--- config.mk ---
export PLATFORM = asap7
export DESIGN_NAME = output_argmax
export DESIGN_NICKNAME = d
export VERILOG_FILES = /design/src/rtl/output_argmax.sv
export SDC_FILE = /design/constraint.sdc
export NUM_CORES = 1
export LEC_CHECK = 0
export ABC_AREA = 1
export ABC_CLOCK_PERIOD_IN_PS = 505
export BUFFER_PORTS_ARGS = -buffer_cell BUFx2_ASAP7_75t_R
export CORE_ASPECT_RATIO = 2
export CORE_MARGIN = 1.2
export CORE_UTILIZATION = 53
export CORNER = WC
export CTS_BUF_LIST = BUFx16f_ASAP7_75t_R
export DETAILED_ROUTE_END_ITERATION = 8
export PLACE_DENSITY_LB_ADDON = 0.1
export SETUP_SLACK_MARGIN = 5.0
export SKIP_LAST_GASP = 1
export SYNTH_ARGS = -nofsm -noshare
export SYNTH_HDL_FRONTEND = slang
export SYNTH_SLANG_ARGS = --single-unit
--- constraint.sdc ---
# times in ps, capacitances in fF
create_clock -name clk_i -period 505 [get_ports clk_i]
set_input_delay 25.25 -clock clk_i [delete_from_list [all_inputs] [get_ports clk_i]]
set_output_delay 25.25 -clock clk_i [all_outputs]
set_load 3 [all_outputs]
--- src/rtl/output_argmax.sv ---
// output_argmax: argmax stage behind the zyNet classifier.
// Takes NUM_CLASSES signed logits per frame over a valid/yumi handshake.
// Reports the winning class index, or NUM_CLASSES when the winning score is
// below MIN_SCORE. The result is held until the consumer strobes yumi_i.
// Optional: define OUTPUT_ARGMAX_SCORE_EN to add score_o, the winning logit.
module output_argmax #(
    parameter int                          WORD_SIZE   = 16,
    parameter int                          INT_BITS    = 4,
    parameter int                          NUM_CLASSES = 4,
    parameter logic signed [WORD_SIZE-1:0] MIN_SCORE   = '0
) (
    input  logic                                clk_i,
    input  logic                                reset_i,
    input  logic                                valid_i,
    input  logic signed [WORD_SIZE-1:0]         data_i,
    output logic                                yumi_o,
    output logic                                valid_o,
    output logic [$clog2(NUM_CLASSES+1)-1:0]    class_o,
`ifdef OUTPUT_ARGMAX_SCORE_EN
    output logic signed [WORD_SIZE-1:0]         score_o,
`endif
    input  logic                                yumi_i
);

    localparam int              CLS_W = $clog2(NUM_CLASSES + 1);
    localparam logic [CLS_W-1:0] LAST  = CLS_W'(NUM_CLASSES - 1);
    localparam logic [CLS_W-1:0] REJ   = CLS_W'(NUM_CLASSES);

    // INT_BITS only documents the fixed-point format; compares use raw words.
    if (NUM_CLASSES < 2 || NUM_CLASSES > 255 || INT_BITS > WORD_SIZE) begin : g_param_chk
        $error("output_argmax: illegal parameterization");
    end

    typedef enum logic {COLLECT = 1'b0, DONE = 1'b1} state_t;

    state_t                      r_state, w_state_nxt;
    logic [CLS_W-1:0]            r_idx;
    logic [CLS_W-1:0]            r_best;
    logic signed [WORD_SIZE-1:0] r_max;
    logic [CLS_W-1:0]            r_class;
    logic                        r_valid;
    logic signed [WORD_SIZE-1:0] r_score;

    logic                        w_xfer;
    logic                        w_last;
    logic                        w_take;
    logic signed [WORD_SIZE-1:0] w_new_max;
    logic [CLS_W-1:0]            w_new_best;
    logic                        w_reject;

    // First word of a frame always seeds the max; later words must beat it
    // strictly, so ties keep the lowest index.
    assign w_xfer     = yumi_o;
    assign w_last     = (r_idx == LAST);
    assign w_take     = (r_idx == '0) || (data_i > r_max);
    assign w_new_max  = w_take ? data_i : r_max;
    assign w_new_best = w_take ? r_idx : r_best;
    assign w_reject   = (w_new_max < MIN_SCORE);

    // State register
    always_ff @(posedge clk_i) begin
        if (reset_i) r_state <= COLLECT;
        else         r_state <= w_state_nxt;
    end

    // Next-state: finish the frame on its last transfer, rearm on consume
    always_comb begin
        w_state_nxt = r_state;
        case (r_state)
            COLLECT: if (w_xfer && w_last) w_state_nxt = DONE;
            DONE:    if (yumi_i)           w_state_nxt = COLLECT;
            default: w_state_nxt = COLLECT;
        endcase
    end

    // Outputs: upstream is only consumed while collecting and out of reset
    always_comb begin
        yumi_o  = (r_state == COLLECT) & valid_i & ~reset_i;
        valid_o = r_valid;
        class_o = r_class;
    end

    // Running max / index tracking and result registers
    always_ff @(posedge clk_i) begin
        if (reset_i) begin
            r_idx   <= '0;
            r_best  <= '0;
            r_max   <= '0;
            r_class <= '0;
            r_valid <= 1'b0;
            r_score <= '0;
        end else if (w_xfer) begin
            r_max  <= w_new_max;
            r_best <= w_new_best;
            if (w_last) begin
                r_idx   <= '0;
                r_class <= w_reject ? REJ : w_new_best;
                r_score <= w_new_max;
                r_valid <= 1'b1;
            end else begin
                r_idx <= r_idx + CLS_W'(1);
            end
        end else if (r_valid && yumi_i) begin
            r_valid <= 1'b0;
        end
    end

`ifdef OUTPUT_ARGMAX_SCORE_EN
    assign score_o = r_score;
`else
    // Winning score is not exported in this build.
    logic w_score_unused;
    assign w_score_unused = ^r_score;
`endif

endmodule
* Word-level counts from Yosys, hierarchy flattened
Cells that the tools add are included.
Cells by class: add/subtract/negate cells 1, magnitude comparators 2, equality and inequality tests 2, mux-type cells 10, bitwise operators 4, reduce and logical (&&, ||, !) cells 7
Operator list (number):
- $gt A16 B16 Y1 | 1
- $lt A16 B1 Y1 const B | 1
- $mux W16 | 1
- $mux W3 | 3
- $mux W1 | 5
- $reduce_and A2 Y1 | 2
- $add A3 B1 Y3 const B | 1
- $eq A3 B2 Y1 const B | 1
- $logic_not A3 Y1 | 1
- $and A1 B1 Y1 | 2
- $logic_and A1 B1 Y1 | 2
- $ne A2 B1 Y1 const B | 1
- $not A1 Y1 | 2
- $pmux W1 S2 | 1
- $reduce_bool A2 Y1 | 1
- $logic_or A1 B1 Y1 | 1
Word-level totals: register bits 27, bits of input ports 20, output and inout port bits 5, word-level logic and storage cells 32

* Depth between registers and ports, before layout
Gate-level depths: netlist (run 1).
depth after elaboration 6, mapped depth 13, depth with buffers taken out 13

* Worst setup path after synthesis (run 1)
No wires, ideal clock.
kind register to register, start register r_max[6], end register r_max[12], library setup time 28.3 ps, data arrival time 464.6 ps, data required time 476.7 ps, setup slack 12.0 ps, cell stages (with the launch flop) 14, path buffers 1, clock period less this slack 493.0 ps, path through DFFHQNx1 NOR2x2 NOR2x1 NAND2x1 INVx1 NAND2x1 NOR2x1 AOI21x1 OAI21x1 NAND2x2 NAND2x2 BUFx3 AOI21x1 OA21x2
Between the ends: word-level cells in the longest chain between the ends 3
RTL lines:
- from (decl) | RTL line 39 | logic signed [WORD_SIZE-1:0] r_max;
- from (signal assigned) | RTL line 93 | r_max <= w_new_max;
- $gt A16 B16 Y1 | RTL line 55 | assign w_take = (r_idx == '0) || (data_i > r_max);
- $logic_or A1 B1 Y1 | RTL line 55
- $mux W16 | RTL line 56 | assign w_new_max = w_take ? data_i : r_max;
No other way between the ends. A chain may end at the register's enable or synchronous reset.

* Worst setup path in the final report (run 1)
start register r_max[6], end register r_max[15]
The elaborated chain is that of the path after synthesis.

==> results of run 1 <==
==> worst register-to-register path: stages (launching register included) <==
cell                  delay [ps]
DFFHQNx1_ASAP7_75t_R         104
BUFx2_ASAP7_75t_R             46
BUFx2_ASAP7_75t_R             33
OAI22x1_ASAP7_75t_R           24
NAND2x1_ASAP7_75t_R           29
NAND3x1_ASAP7_75t_R           34
NOR2x1_ASAP7_75t_R            22
OAI21x1_ASAP7_75t_R           31
NAND2x2_ASAP7_75t_R           23
NAND2x2_ASAP7_75t_R           31
BUFx6f_ASAP7_75t_R            42
OAI21x1_ASAP7_75t_R           25
AOI21x1_ASAP7_75t_R           20
==> cells in the final DEF, fill, tap and decap left out, drive strengths merged, types with 6 or more instances in the layout <==
cell    instances
BUF            47
NAND2          41
NOR2           32
AOI21          30
INV            28
DFFHQN         27
OA21           17
OAI21          11
XOR2            9
AO21            8
XNOR2           6
==> Yosys cell counts (all sizes together) (2+ instances only) <==
cell,instances,area share
AND3,4,0.012
BUF,8,0.027
NAND2,41,0.14
OAI22,2,0.010
DFFHQN,27,0.28
OAI21,11,0.045
XNOR2,6,0.035
XOR2,9,0.051
NAND3,5,0.028
NOR2,32,0.10
AOI21,30,0.12
AO21,8,0.025
AND2,4,0.012
OA21,17,0.061
INV,28,0.044
==> final timing paths <==
| kind | cells after the start | slack (ps) | start | to |
|---|---|---|---|---|
| max | 12 | 23 | r_max[6]$_SDFFE_PP0P_ | r_max[15]$_SDFFE_PP0P_ |
| min | 3 | 15 | yumi_i | r_state$_SDFF_PP0_ |
| max reg2reg | 12 | 23 | r_max[6]$_SDFFE_PP0P_ | r_max[15]$_SDFFE_PP0P_ |
| min reg2reg | 1 | 89 | r_idx[1]$_SDFFE_PP0P_ | r_best[1]$_SDFFE_PP0P_ |
==> per-stage QoR <==
stage          area (µm²)  TNS [ps]  std cells  total power [W]  setup WS, ps
6_report             34.4         0        347         0.000158          22.7
5_1_grt              34.4         0        347         0.000162          5.77
4_1_cts              34.0         0        344         0.000158          9.99
3_5_place_dp         32.6     -1.37        339        0.0000969        -0.614
3_3_place_gp         32.6         0        339        0.0000966          7.16
2_1_floorplan        28.2         0        234        0.0000889          12.0
==> timing repair <==
item                       CTS  global route
setup endpoints to repair    4            18
resized for setup            0             3
pin swaps                    1             1
setup buffers                1             3
==> layer usage <==
layer,track usage,vias up
M4,0.0153,16
M7,0,-
M2,0.108,1043
M1,-,822
M3,0.171,45
M5,0.0218,0
M6,0,0
==> power by group through the flow <==
stage	registers (W)	logic [W]	clock network [W]
3_3_place_gp	0.0000582	0.0000385	0
6_report	0.0000567	0.0000398	0.0000614
5_1_grt	0.0000569	0.0000418	0.0000633
3_5_place_dp	0.0000582	0.0000387	0
2_1_floorplan	0.0000586	0.0000303	0
4_1_cts	0.0000569	0.0000390	0.0000618
==> kinds of logic (layout without fill, tap and decap cells) <==
family | after synthesis | count (layout) | synth area share
AOI/OAI and AO/OA | 69 | 69 | 0.271
xor gates and xnor gates | 15 | 15 | 0.0862
buffers and inverters | 36 | 75 | 0.0712
DFF | 27 | 27 | 0.279
and+or+nand+nor | 87 | 87 | 0.293
==> cell type report <==
class | instances | area [µm²] | share of cell area
Sequential cell | 27 | 7.87 | 0.229
Multi-Input combinational cell | 171 | 18.4 | 0.535
Timing Repair Buffer | 43 | 3.40 | 0.0988
Tap cell | 74 | 2.16 | 0.0627
Inverter | 28 | 1.27 | 0.0369
Clock buffer | 4 | 1.28 | 0.0373
==> registers in the layout, summed over array words and instances (netlist names) <==
signal	flops
valid_o	1
r_max	16
r_idx	3
class_o	3
r_best	3
r_state	1
==> Flow_metrics.wiki, run 1 <==
{| class="wikitable"
! Metric !! Value
|-
| Via count of the first global-routing pass || 2035
|-
| Number of endpoints with negative hold slack in the final report || 0
|-
| Clock Power Share || 0.389
|-
| First-pass GRT wire length || 856 µm
|-
| Final critical-path required period || 482 ps
|-
| Uppermost layer routed || M5
|-
| Half-perimeter wire length after placement || 408 µm
|-
| Final weighted congestion in routability-driven placement || 0.527
|-
| Switching power as a share of total power || 0.275
|-
| Detailed-route wire length || 502 µm
|-
| Slew at the pin with the worst max-slew slack || 182 ps
|-
| Crit Path Class || reg -> reg
|-
| Post-Syn Instances || 234
|-
| Net switching power of the design || 0.0000434 W
|-
| Maximum vdd ir drop || 2.62 mV
|-
| Leakage component of the power || 389 nW
|-
| Pint || 0.000114 W
|-
| M3 WL || 313 µm
|-
| Synth unique cells || 25
|-
| Maximum number of pins on one net before global-route repair || 22
|-
| Ports || 25
|-
| Top_reg_cell synth || DFFHQNx1_ASAP7_75t_R
|-
| Area of the die || 96.2 µm²
|-
| Via-to-Cell Ratio || 5.55
|-
| Mean instance size in the synthesized netlist || 0.121 µm²
|-
| Series of cell instances along the critical path || BUFx2 > BUFx2 > OAI22x1 > NAND2x1 > NAND3x1 > NOR2x1 > OAI21x1 > NAND2x2 > NAND2x2 > BUFx6f > OAI21x1 > AOI21x1
|-
| Post-route ant nets || 0
|-
| Outcome || finished clean
|-
| Filler cell count in the final layout || 311
|-
| Register clock-pin slew on the reported worst setup and hold paths || 21 ps
|-
| Total routing usage reported by global routing || 0.0669
|-
| Critical path peak fanout || 11
|-
| Cell area after synthesis || 28.2 µm²
|-
| Part of the cycle the worst path needs || 0.955
|-
| CTS hold repair buffers || 0
|-
| Area inside the core boundary || 50.7 µm²
|-
| Setup-failing EPs final || 0
|-
| Fraction of registers with async set/reset || 0
|-
| TritonCTS clock tree || done
|-
| Largest delay contributor family on the critical path || simple AND/OR/NAND/NOR gates
|-
| Max stage delay cell, worst path || DFFHQNx1_ASAP7_75t_R
|-
| Arrival @ worst endpoint || 516 ps
|-
| Count of buffers inserted at the top-level ports || 24
|-
| Element type at the critical path start || register
|-
| M2 Wirelength || 157 µm
|-
| Setup repair after global routing missed its margin || no
|-
| First-pass iteration count of the detailed router || 2
|-
| Rel. slew slack || 0.431
|-
| Initial core utilization || 0.557
|-
| Routed wirelength normalized by instance count || 1.45 µm
|-
| Die outline width || 7.56 µm
|-
| Signed area change from the synthesized netlist to the final layout || 21.8%
|-
| Detail Route M4 WL || 15 µm
|-
| Number of clock buffers inserted by TritonCTS || 3
|-
| Worst setup skew after layout || 4.19 ps
|-
| Final max-slew violation count || 0
|-
| Final hold slack || 14.6 ps
|-
| Number of rows in the core area || 37
|-
| Share of total power in combinational logic || 0.252
|-
| Die height || 12.7 µm
|-
| Proportion of synthesized chip area in sequential cells || 0.279
|-
| Class of the most critical hold timing path || in -> reg
|-
| Synthesis warning total || 1
|-
| Nature of the critical path endpoint || register
|-
| Net count after synthesis || 254
|-
| Number of nets in the layout || 294
|-
| Post-synthesis register bit count || 27
|-
| Count of H-tree levels built during CTS || 1
|-
| Peak Freq || 2070 MHz
|-
| Insertion delay to the later sink of the worst-skew pair || 54 ps
|-
| Max-capacitance violation count || 0
|-
| Total number of vias || 1926
|-
| Count of buffering cells on the critical path with inverters included || 3
|-
| Cell area power density || 4590 nW/µm²
|-
| Fraction of layout cells with a size suffix above 1 || 0.333
|-
| Sequential cell fraction of total power || 0.359
|-
| Clk root buf || BUFx16f_ASAP7_75t_R
|-
| Critical Path RT || 538 ps
|-
| Sinks on Clock Net || 27
|-
| Violation count after the first detailed-routing iteration || 32
|-
| Global route total overflow || 0
|-
| Antenna fix cells || 0
|-
| Remaining routing DRC violations || 0
|-
| Max incr delay on CP || 104 ps
|-
| CTS max path bufs || 2
|-
| Final Core Density || 0.678
|}
(Power assumes the default switching activity.)
==> run 2, diff against run 1 <==
--- a/config.mk
+++ b/config.mk
@@ -10,9 +10,9 @@
 export BUFFER_PORTS_ARGS = -buffer_cell BUFx2_ASAP7_75t_R
 export CORE_ASPECT_RATIO = 2
 export CORE_MARGIN = 1.2
-export CORE_UTILIZATION = 53
+export CORE_UTILIZATION = 55
 export CORNER = WC
-export CTS_BUF_LIST = BUFx16f_ASAP7_75t_R
+export CTS_BUF_LIST = BUFx2_ASAP7_75t_R
 export DETAILED_ROUTE_END_ITERATION = 8
 export PLACE_DENSITY_LB_ADDON = 0.1
 export SETUP_SLACK_MARGIN = 5.0
==> run 2 against run 1 <==
Effect of this change: clock power down 66%; first-iteration DRC count down 9.4%; hold slack got worse by 12 ps; maximum frequency fell by 2.3%; worst setup slack worse by 11 ps; critical path type unchanged.
==> Flow_metrics.wiki, run 2 (synthesis results as in run 1) <==
{| class="wikitable"
! Metric !! Value
|-
| Ports || 25
|-
| Remaining routing DRC violations || 0
|-
| M2 Wirelength || 157 µm
|-
| Max stage delay cell, worst path || DFFHQNx1_ASAP7_75t_R
|-
| Leakage component of the power || 399 nW
|-
| Half-perimeter wire length after placement || 395 µm
|-
| Total routing usage reported by global routing || 0.0687
|-
| Endpoint of the most critical setup path || r_best[2]$_SDFFE_PP0P_
|-
| Detail Route M4 WL || 19 µm
|-
| Max-capacitance violation count || 0
|-
| Filler cell count in the final layout || 283
|-
| Detailed-route wire length || 492 µm
|-
| Critical path peak fanout || 7
|-
| Non-filler cells, final || 378
|-
| CTS max path bufs || 2
|-
| Destination of the worst register-to-register timing path || r_best[2]$_SDFFE_PP0P_
|-
| Rel. slew slack || 0.435
|-
| Hold Crit Start || data_i[11]
|-
| Die outline width || 7.47 µm
|-
| Cell area power density || 3380 nW/µm²
|-
| Register with the most flip-flops || r_max
|-
| Placed cells || 339
|-
| Clk root buf || BUFx2_ASAP7_75t_R
|-
| Insertion delay to the later sink of the worst-skew pair || 79 ps
|-
| M3 WL || 295 µm
|-
| Max incr delay on CP || 122 ps
|-
| Net switching power of the design || 0.0000409 W
|-
| Antenna fix cells || 0
|-
| Die height || 12.5 µm
|-
| Via-to-Cell Ratio || 5.39
|-
| Initial core utilization || 0.579
|-
| Sinks on Clock Net || 27
|-
| Setup-failing EPs final || 0
|-
| Nature of the critical path endpoint || register
|-
| Peak Freq || 2030 MHz
|-
| Count of buffers inserted at the top-level ports || 24
|-
| Most common cell after layout, fill and taps aside || BUFx2_ASAP7_75t_R
|-
| Total number of vias || 2036
|-
| Critical path origin || r_max[6]$_SDFFE_PP0P_
|-
| Series of cell instances along the critical path || BUFx2 > OAI22x1 > NAND2x1 > NAND3x1 > NOR2x1 > OAI21x1 > NAND2x2 > NAND2x2 > INVx2 > NOR2x1 > OA21x2
|-
| Switching power as a share of total power || 0.338
|-
| Area inside the core boundary || 48.8 µm²
|-
| Fraction of layout cells with a size suffix above 1 || 0.405
|-
| Setup TNS || 0 ps
|-
| Reg-to-reg critical path startpoint || r_max[6]$_SDFFE_PP0P_
|-
| Commonest cells after routing, fill and taps aside || BUFx2_ASAP7_75t_R, NAND2x1_ASAP7_75t_R, NOR2x1_ASAP7_75t_R
|-
| Routed wirelength normalized by instance count || 1.30 µm
|-
| First-pass iteration count of the detailed router || 4
|-
| Pint || 0.0000797 W
|-
| Post-route ant nets || 0
|-
| Number of clock buffers inserted by TritonCTS || 3
|-
| Final max-slew violation count || 0
|-
| Clock Power Share || 0.171
|-
| Worst Reg-to-Reg Cells || 11
|-
| First-pass GRT wire length || 858 µm
|-
| Critical Path RT || 563 ps
|-
| Signed area change from the synthesized netlist to the final layout || 26.9%
|-
| Flop-to-flop setup slack || 11 ps
|-
| Final critical-path required period || 494 ps
|-
| Violation count after the first detailed-routing iteration || 29
|-
| Global route total overflow || 0
|-
| Setup repair after global routing missed its margin || yes
|-
| Final Core Density || 0.734
|-
| Area of the die || 93.6 µm²
|-
| Share of total power in combinational logic || 0.366
|-
| Crit Path Class || reg -> reg
|-
| Max reg flops || 16
|-
| Number of endpoints with negative hold slack in the final report || 0
|-
| Outcome || finished clean
|-
| Count of H-tree levels built during CTS || 1
|-
| Worst setup skew after layout || 9.54 ps
|-
| Number of rows in the core area || 36
|-
| Sequential cell fraction of total power || 0.463
|-
| Register clock-pin slew on the reported worst setup and hold paths || 76 ps
|-
| Via count of the first global-routing pass || 2132
|-
| Class of the most critical hold timing path || in -> reg
|-
| Arrival @ worst endpoint || 552 ps
|-
| Maximum vdd ir drop || 1.57 mV
|-
| Final hold slack || 3.09 ps
|-
| Maximum number of pins on one net before global-route repair || 22
|-
| Number of nets in the layout || 327
|-
| TritonCTS clock tree || done
|-
| Element type at the critical path start || register
|-
| Slew at the pin with the worst max-slew slack || 181 ps
|-
| Part of the cycle the worst path needs || 0.978
|-
| Final weighted congestion in routability-driven placement || 0.483
|}
-- run 2: critical path: cells and delay by family, from the launching register on --
kind | cells | cell delay [ps]
and+or+nand+nor | 6 | 168
DFF | 1 | 122
buffers and inverters | 2 | 92
AOI/OAI and AO/OA | 3 | 89
-- run 2: cell type report --
| type | count | area, µm² | share of cell area |
|---|---|---|---|
| Clock buffer | 3 | 0.219 | 0.00610 |
| Clock inverter | 1 | 0.0583 | 0.00163 |
| Inverter | 28 | 1.27 | 0.0354 |
| Multi-Input combinational cell | 171 | 18.4 | 0.514 |
| Sequential cell | 27 | 7.87 | 0.220 |
| Tap cell | 72 | 2.10 | 0.0586 |
| Timing Repair Buffer | 76 | 5.90 | 0.165 |
-- run 2: stage by stage --
stage	setup slack, ps	cell area, µm²	power (W)
global placement	11.6	32.8	0.0000971
global route	-16.0	35.8	0.000125
CTS	4.04	35.3	0.000120
finish	11.3	35.8	0.000121
floorplan	12.0	28.2	0.0000889
detailed placement	4.42	32.8	0.0000973
-- run 2: how the worst min path moves through the flow --
stage | endpoint | slack [ps] | depth (start not counted)
finish | r_max[11]$_SDFFE_PP0P_ | 3 | 3
global route | r_max[11]$_SDFFE_PP0P_ | 0.7 | 3
CTS | r_max[7]$_SDFFE_PP0P_ | 1 | 3
detailed placement | r_state$_SDFF_PP0_ | 73 | 3
global placement | r_max[15]$_SDFFE_PP0P_ | 73 | 3
floorplan | r_max[10]$_SDFFE_PP0P_ | 32 | 2
-- run 2: power by group through the flow --
stage | Sequential, W | Clock, W | Combinational, W
3_3_place_gp | 0.0000583 | 0 | 0.0000388
2_1_floorplan | 0.0000586 | 0 | 0.0000303
5_1_grt | 0.0000563 | 0.0000222 | 0.0000467
4_1_cts | 0.0000560 | 0.0000207 | 0.0000432
3_5_place_dp | 0.0000583 | 0 | 0.0000390
6_report | 0.0000560 | 0.0000207 | 0.0000443
-- run 2: what timing repair did --
item                                    in CTS  in global routing
cloned                                       1                  0
hold buffers                                20                  1
endpoints found under the hold margin       21                  1
setup buffers                                8                  5
pin swaps                                    5                  8
gates resized for setup                      3                  2
endpoints found under the setup margin      17                 22
-- run 2: layer usage --
layer  share of wire  up-vias  track usage
M7                 0        -            0
M4             0.039       19       0.0108
M6                 0        0            0
M3              0.60       58        0.177
M2              0.32     1072        0.117
M1                 -      887            -
M5             0.043        0       0.0215
==> run 3, diff against run 2 <==
--- a/config.mk
+++ b/config.mk
@@ -6,11 +6,11 @@
 export NUM_CORES = 1
 export LEC_CHECK = 0
 export ABC_AREA = 1
-export ABC_CLOCK_PERIOD_IN_PS = 505
+export ABC_CLOCK_PERIOD_IN_PS = 500
 export BUFFER_PORTS_ARGS = -buffer_cell BUFx2_ASAP7_75t_R
 export CORE_ASPECT_RATIO = 2
 export CORE_MARGIN = 1.2
-export CORE_UTILIZATION = 55
+export CORE_UTILIZATION = 60
 export CORNER = WC
 export CTS_BUF_LIST = BUFx2_ASAP7_75t_R
 export DETAILED_ROUTE_END_ITERATION = 8
==> constraint.sdc (replaced) <==
# times in ps, capacitances in fF
create_clock -name clk_i -period 500 [get_ports clk_i]
set_input_delay 25 -clock clk_i [delete_from_list [all_inputs] [get_ports clk_i]]
set_output_delay 25 -clock clk_i [all_outputs]
set_load 3 [all_outputs]
==> run 3 against run 2 <==
Effect of this change: via count rose by 2.4%; clock power barely moved; design area rose by 0.90%; sequential cell count did not move; sequential power rose by 1%; highest routed layer unchanged; worst setup slack got worse by 9.3 ps; critical endpoint is now r_max[10]$_SDFFE_PP0P_; critical path depth did not move.
==> Flow_metrics.wiki, run 3 (synthesis results as in run 1) <==
{| class="wikitable"
! Metric !! Value
|-
| Outcome || finished clean
|-
| Routed wirelength normalized by instance count || 1.43 µm
|-
| Violation count after the first detailed-routing iteration || 14
|-
| Half-perimeter wire length after placement || 409 µm
|-
| Total number of vias || 2084
|-
| Total routing usage reported by global routing || 0.0771
|-
| Global route total overflow || 0
|-
| Rel. slew slack || 0.430
|-
| Leakage component of the power || 405 nW
|-
| Max reg flops || 16
|-
| Count of buffers inserted at the top-level ports || 24
|-
| Maximum number of pins on one net before global-route repair || 22
|-
| Setup-failing EPs final || 0
|-
| Slew at the pin with the worst max-slew slack || 182 ps
|-
| Detailed-route wire length || 546 µm
|-
| Sinks on Clock Net || 27
|-
| Number of nets in the layout || 333
|-
| Final max-slew violation count || 0
|-
| Number of clock buffers inserted by TritonCTS || 3
|-
| Post-route ant nets || 0
|-
| Setup repair after global routing missed its margin || yes
|-
| Maximum vdd ir drop || 1.91 mV
|-
| Number of rows in the core area || 35
|-
| Class of the most critical hold timing path || in -> reg
|-
| Via-to-Cell Ratio || 5.46
|-
| Signed area change from the synthesized netlist to the final layout || 28.0%
|-
| Max-capacitance violation count || 0
|-
| CTS max path bufs || 2
|-
| Detail Route M4 WL || 18 µm
|-
| Peak Freq || 2010 MHz
|-
| Reg-to-reg critical path startpoint || r_max[13]$_SDFFE_PP0P_
|-
| Final critical-path required period || 498 ps
|-
| Worst setup skew after layout || 9.28 ps
|-
| First-pass iteration count of the detailed router || 2
|-
| Initial core utilization || 0.622
|-
| M2 Wirelength || 172 µm
|-
| TritonCTS clock tree || done
|-
| Hold Crit Start || data_i[9]
|-
| Die outline width || 7.25 µm
|-
| Most common cell after layout, fill and taps aside || BUFx2_ASAP7_75t_R
|-
| Setup TNS || 0 ps
|-
| Critical path peak fanout || 7
|-
| Area of the die || 87.8 µm²
|-
| Critical path origin || r_max[13]$_SDFFE_PP0P_
|-
| Die height || 12.1 µm
|-
| Area inside the core boundary || 45.4 µm²
|-
| Register clock-pin slew on the reported worst setup and hold paths || 76 ps
|-
| Antenna fix cells || 0
|-
| Commonest cells after routing, fill and taps aside || BUFx2_ASAP7_75t_R, NAND2x1_ASAP7_75t_R, NOR2x1_ASAP7_75t_R
|-
| Number of endpoints with negative hold slack in the final report || 0
|-
| Arrival @ worst endpoint || 557 ps
|-
| Remaining routing DRC violations || 0
|-
| Critical Path RT || 559 ps
|-
| Final weighted congestion in routability-driven placement || 0.511
|-
| Via count of the first global-routing pass || 2132
|-
| Count of H-tree levels built during CTS || 1
|-
| Insertion delay to the later sink of the worst-skew pair || 79 ps
|-
| Final Core Density || 0.796
|-
| First-pass GRT wire length || 883 µm
|-
| Cell area power density || 3390 nW/µm²
|-
| Element type at the critical path start || register
|-
| Clk root buf || BUFx2_ASAP7_75t_R
|-
| Register with the most flip-flops || r_max
|-
| Part of the cycle the worst path needs || 0.996
|-
| Nature of the critical path endpoint || register
|-
| Ports || 25
|-
| Fraction of layout cells with a size suffix above 1 || 0.410
|-
| M3 WL || 330 µm
|-
| Crit Path Class || reg -> reg
|}
[run 3: final cells by class]
type                    instances  area (µm²)
well taps                      70        2.04
flip-flops and latches         27        7.87
repair buffers                 82        6.34
clock inverters                 1      0.0583
inverters                      28        1.27
multi-input cells             171        18.4
fillers                       248        9.26
clock buffers                   3       0.219
[run 3: metal layers]
layer,part of all wire,up-vias,GRT usage
M7,0,-,0
M6,0,0,0
M5,0.044,0,0.0285
M4,0.033,18,0.0137
M3,0.60,60,0.188
M2,0.32,1106,0.135
M1,-,900,-
[run 3: what timing repair did]
action | CTS | global route
endpoints found under the hold margin | 21 | 7
setup buffers | 3 | 9
hold buffers | 21 | 7
pin swaps | 1 | 8
resized for setup | 0 | 5
setup endpoints to repair | 17 | 18
gates cloned | 0 | 2
[run 3: power by group]
group          internal (W)  total (W)  switching (W)
sequential        0.0000536  0.0000566     0.00000291
combinational     0.0000216  0.0000451      0.0000232
clock            0.00000535  0.0000210      0.0000157
[run 3: path summary, 6_finish.rpt]
path | endpoint | slack, ps | depth (start not counted)
setup reg to reg | r_max[10]$_SDFFE_PP0P_ | 2 | 11
hold reg to reg | r_best[1]$_SDFFE_PP0P_ | 89 | 1
setup / recovery | r_max[10]$_SDFFE_PP0P_ | 2 | 11
hold / removal | r_max[9]$_SDFFE_PP0P_ | 4 | 3
[run 3: metrics by stage]
step	worst slack, ps	power, W	cells	hold slack, ps	instance area (µm²)
2_1_floorplan	7.02	0.0000898	234	31.8	28.2
3_3_place_gp	6.10	0.0000976	336	72.8	32.6
3_5_place_dp	0.343	0.0000980	336	72.8	32.6
4_1_cts	4.23	0.000120	364	1.55	34.6
5_1_grt	-14.7	0.000127	382	0.351	36.2
6_report	1.97	0.000123	382	4.02	36.2
[run 3: critical path, stage by stage, from the launching register on]
cell and delay (ps):
DFFHQNx1_ASAP7_75t_R 119, XNOR2x2_ASAP7_75t_R 56, NOR2x1_ASAP7_75t_R 22, NAND2x2_ASAP7_75t_R 26, NOR2x1_ASAP7_75t_R 30, AOI21x1_ASAP7_75t_R 32
OAI21x1_ASAP7_75t_R 32, NAND2x2_ASAP7_75t_R 28, NAND2x2_ASAP7_75t_R 33, BUFx6f_ASAP7_75t_R 42, AO21x1_ASAP7_75t_R 37, AOI21x1_ASAP7_75t_R 19
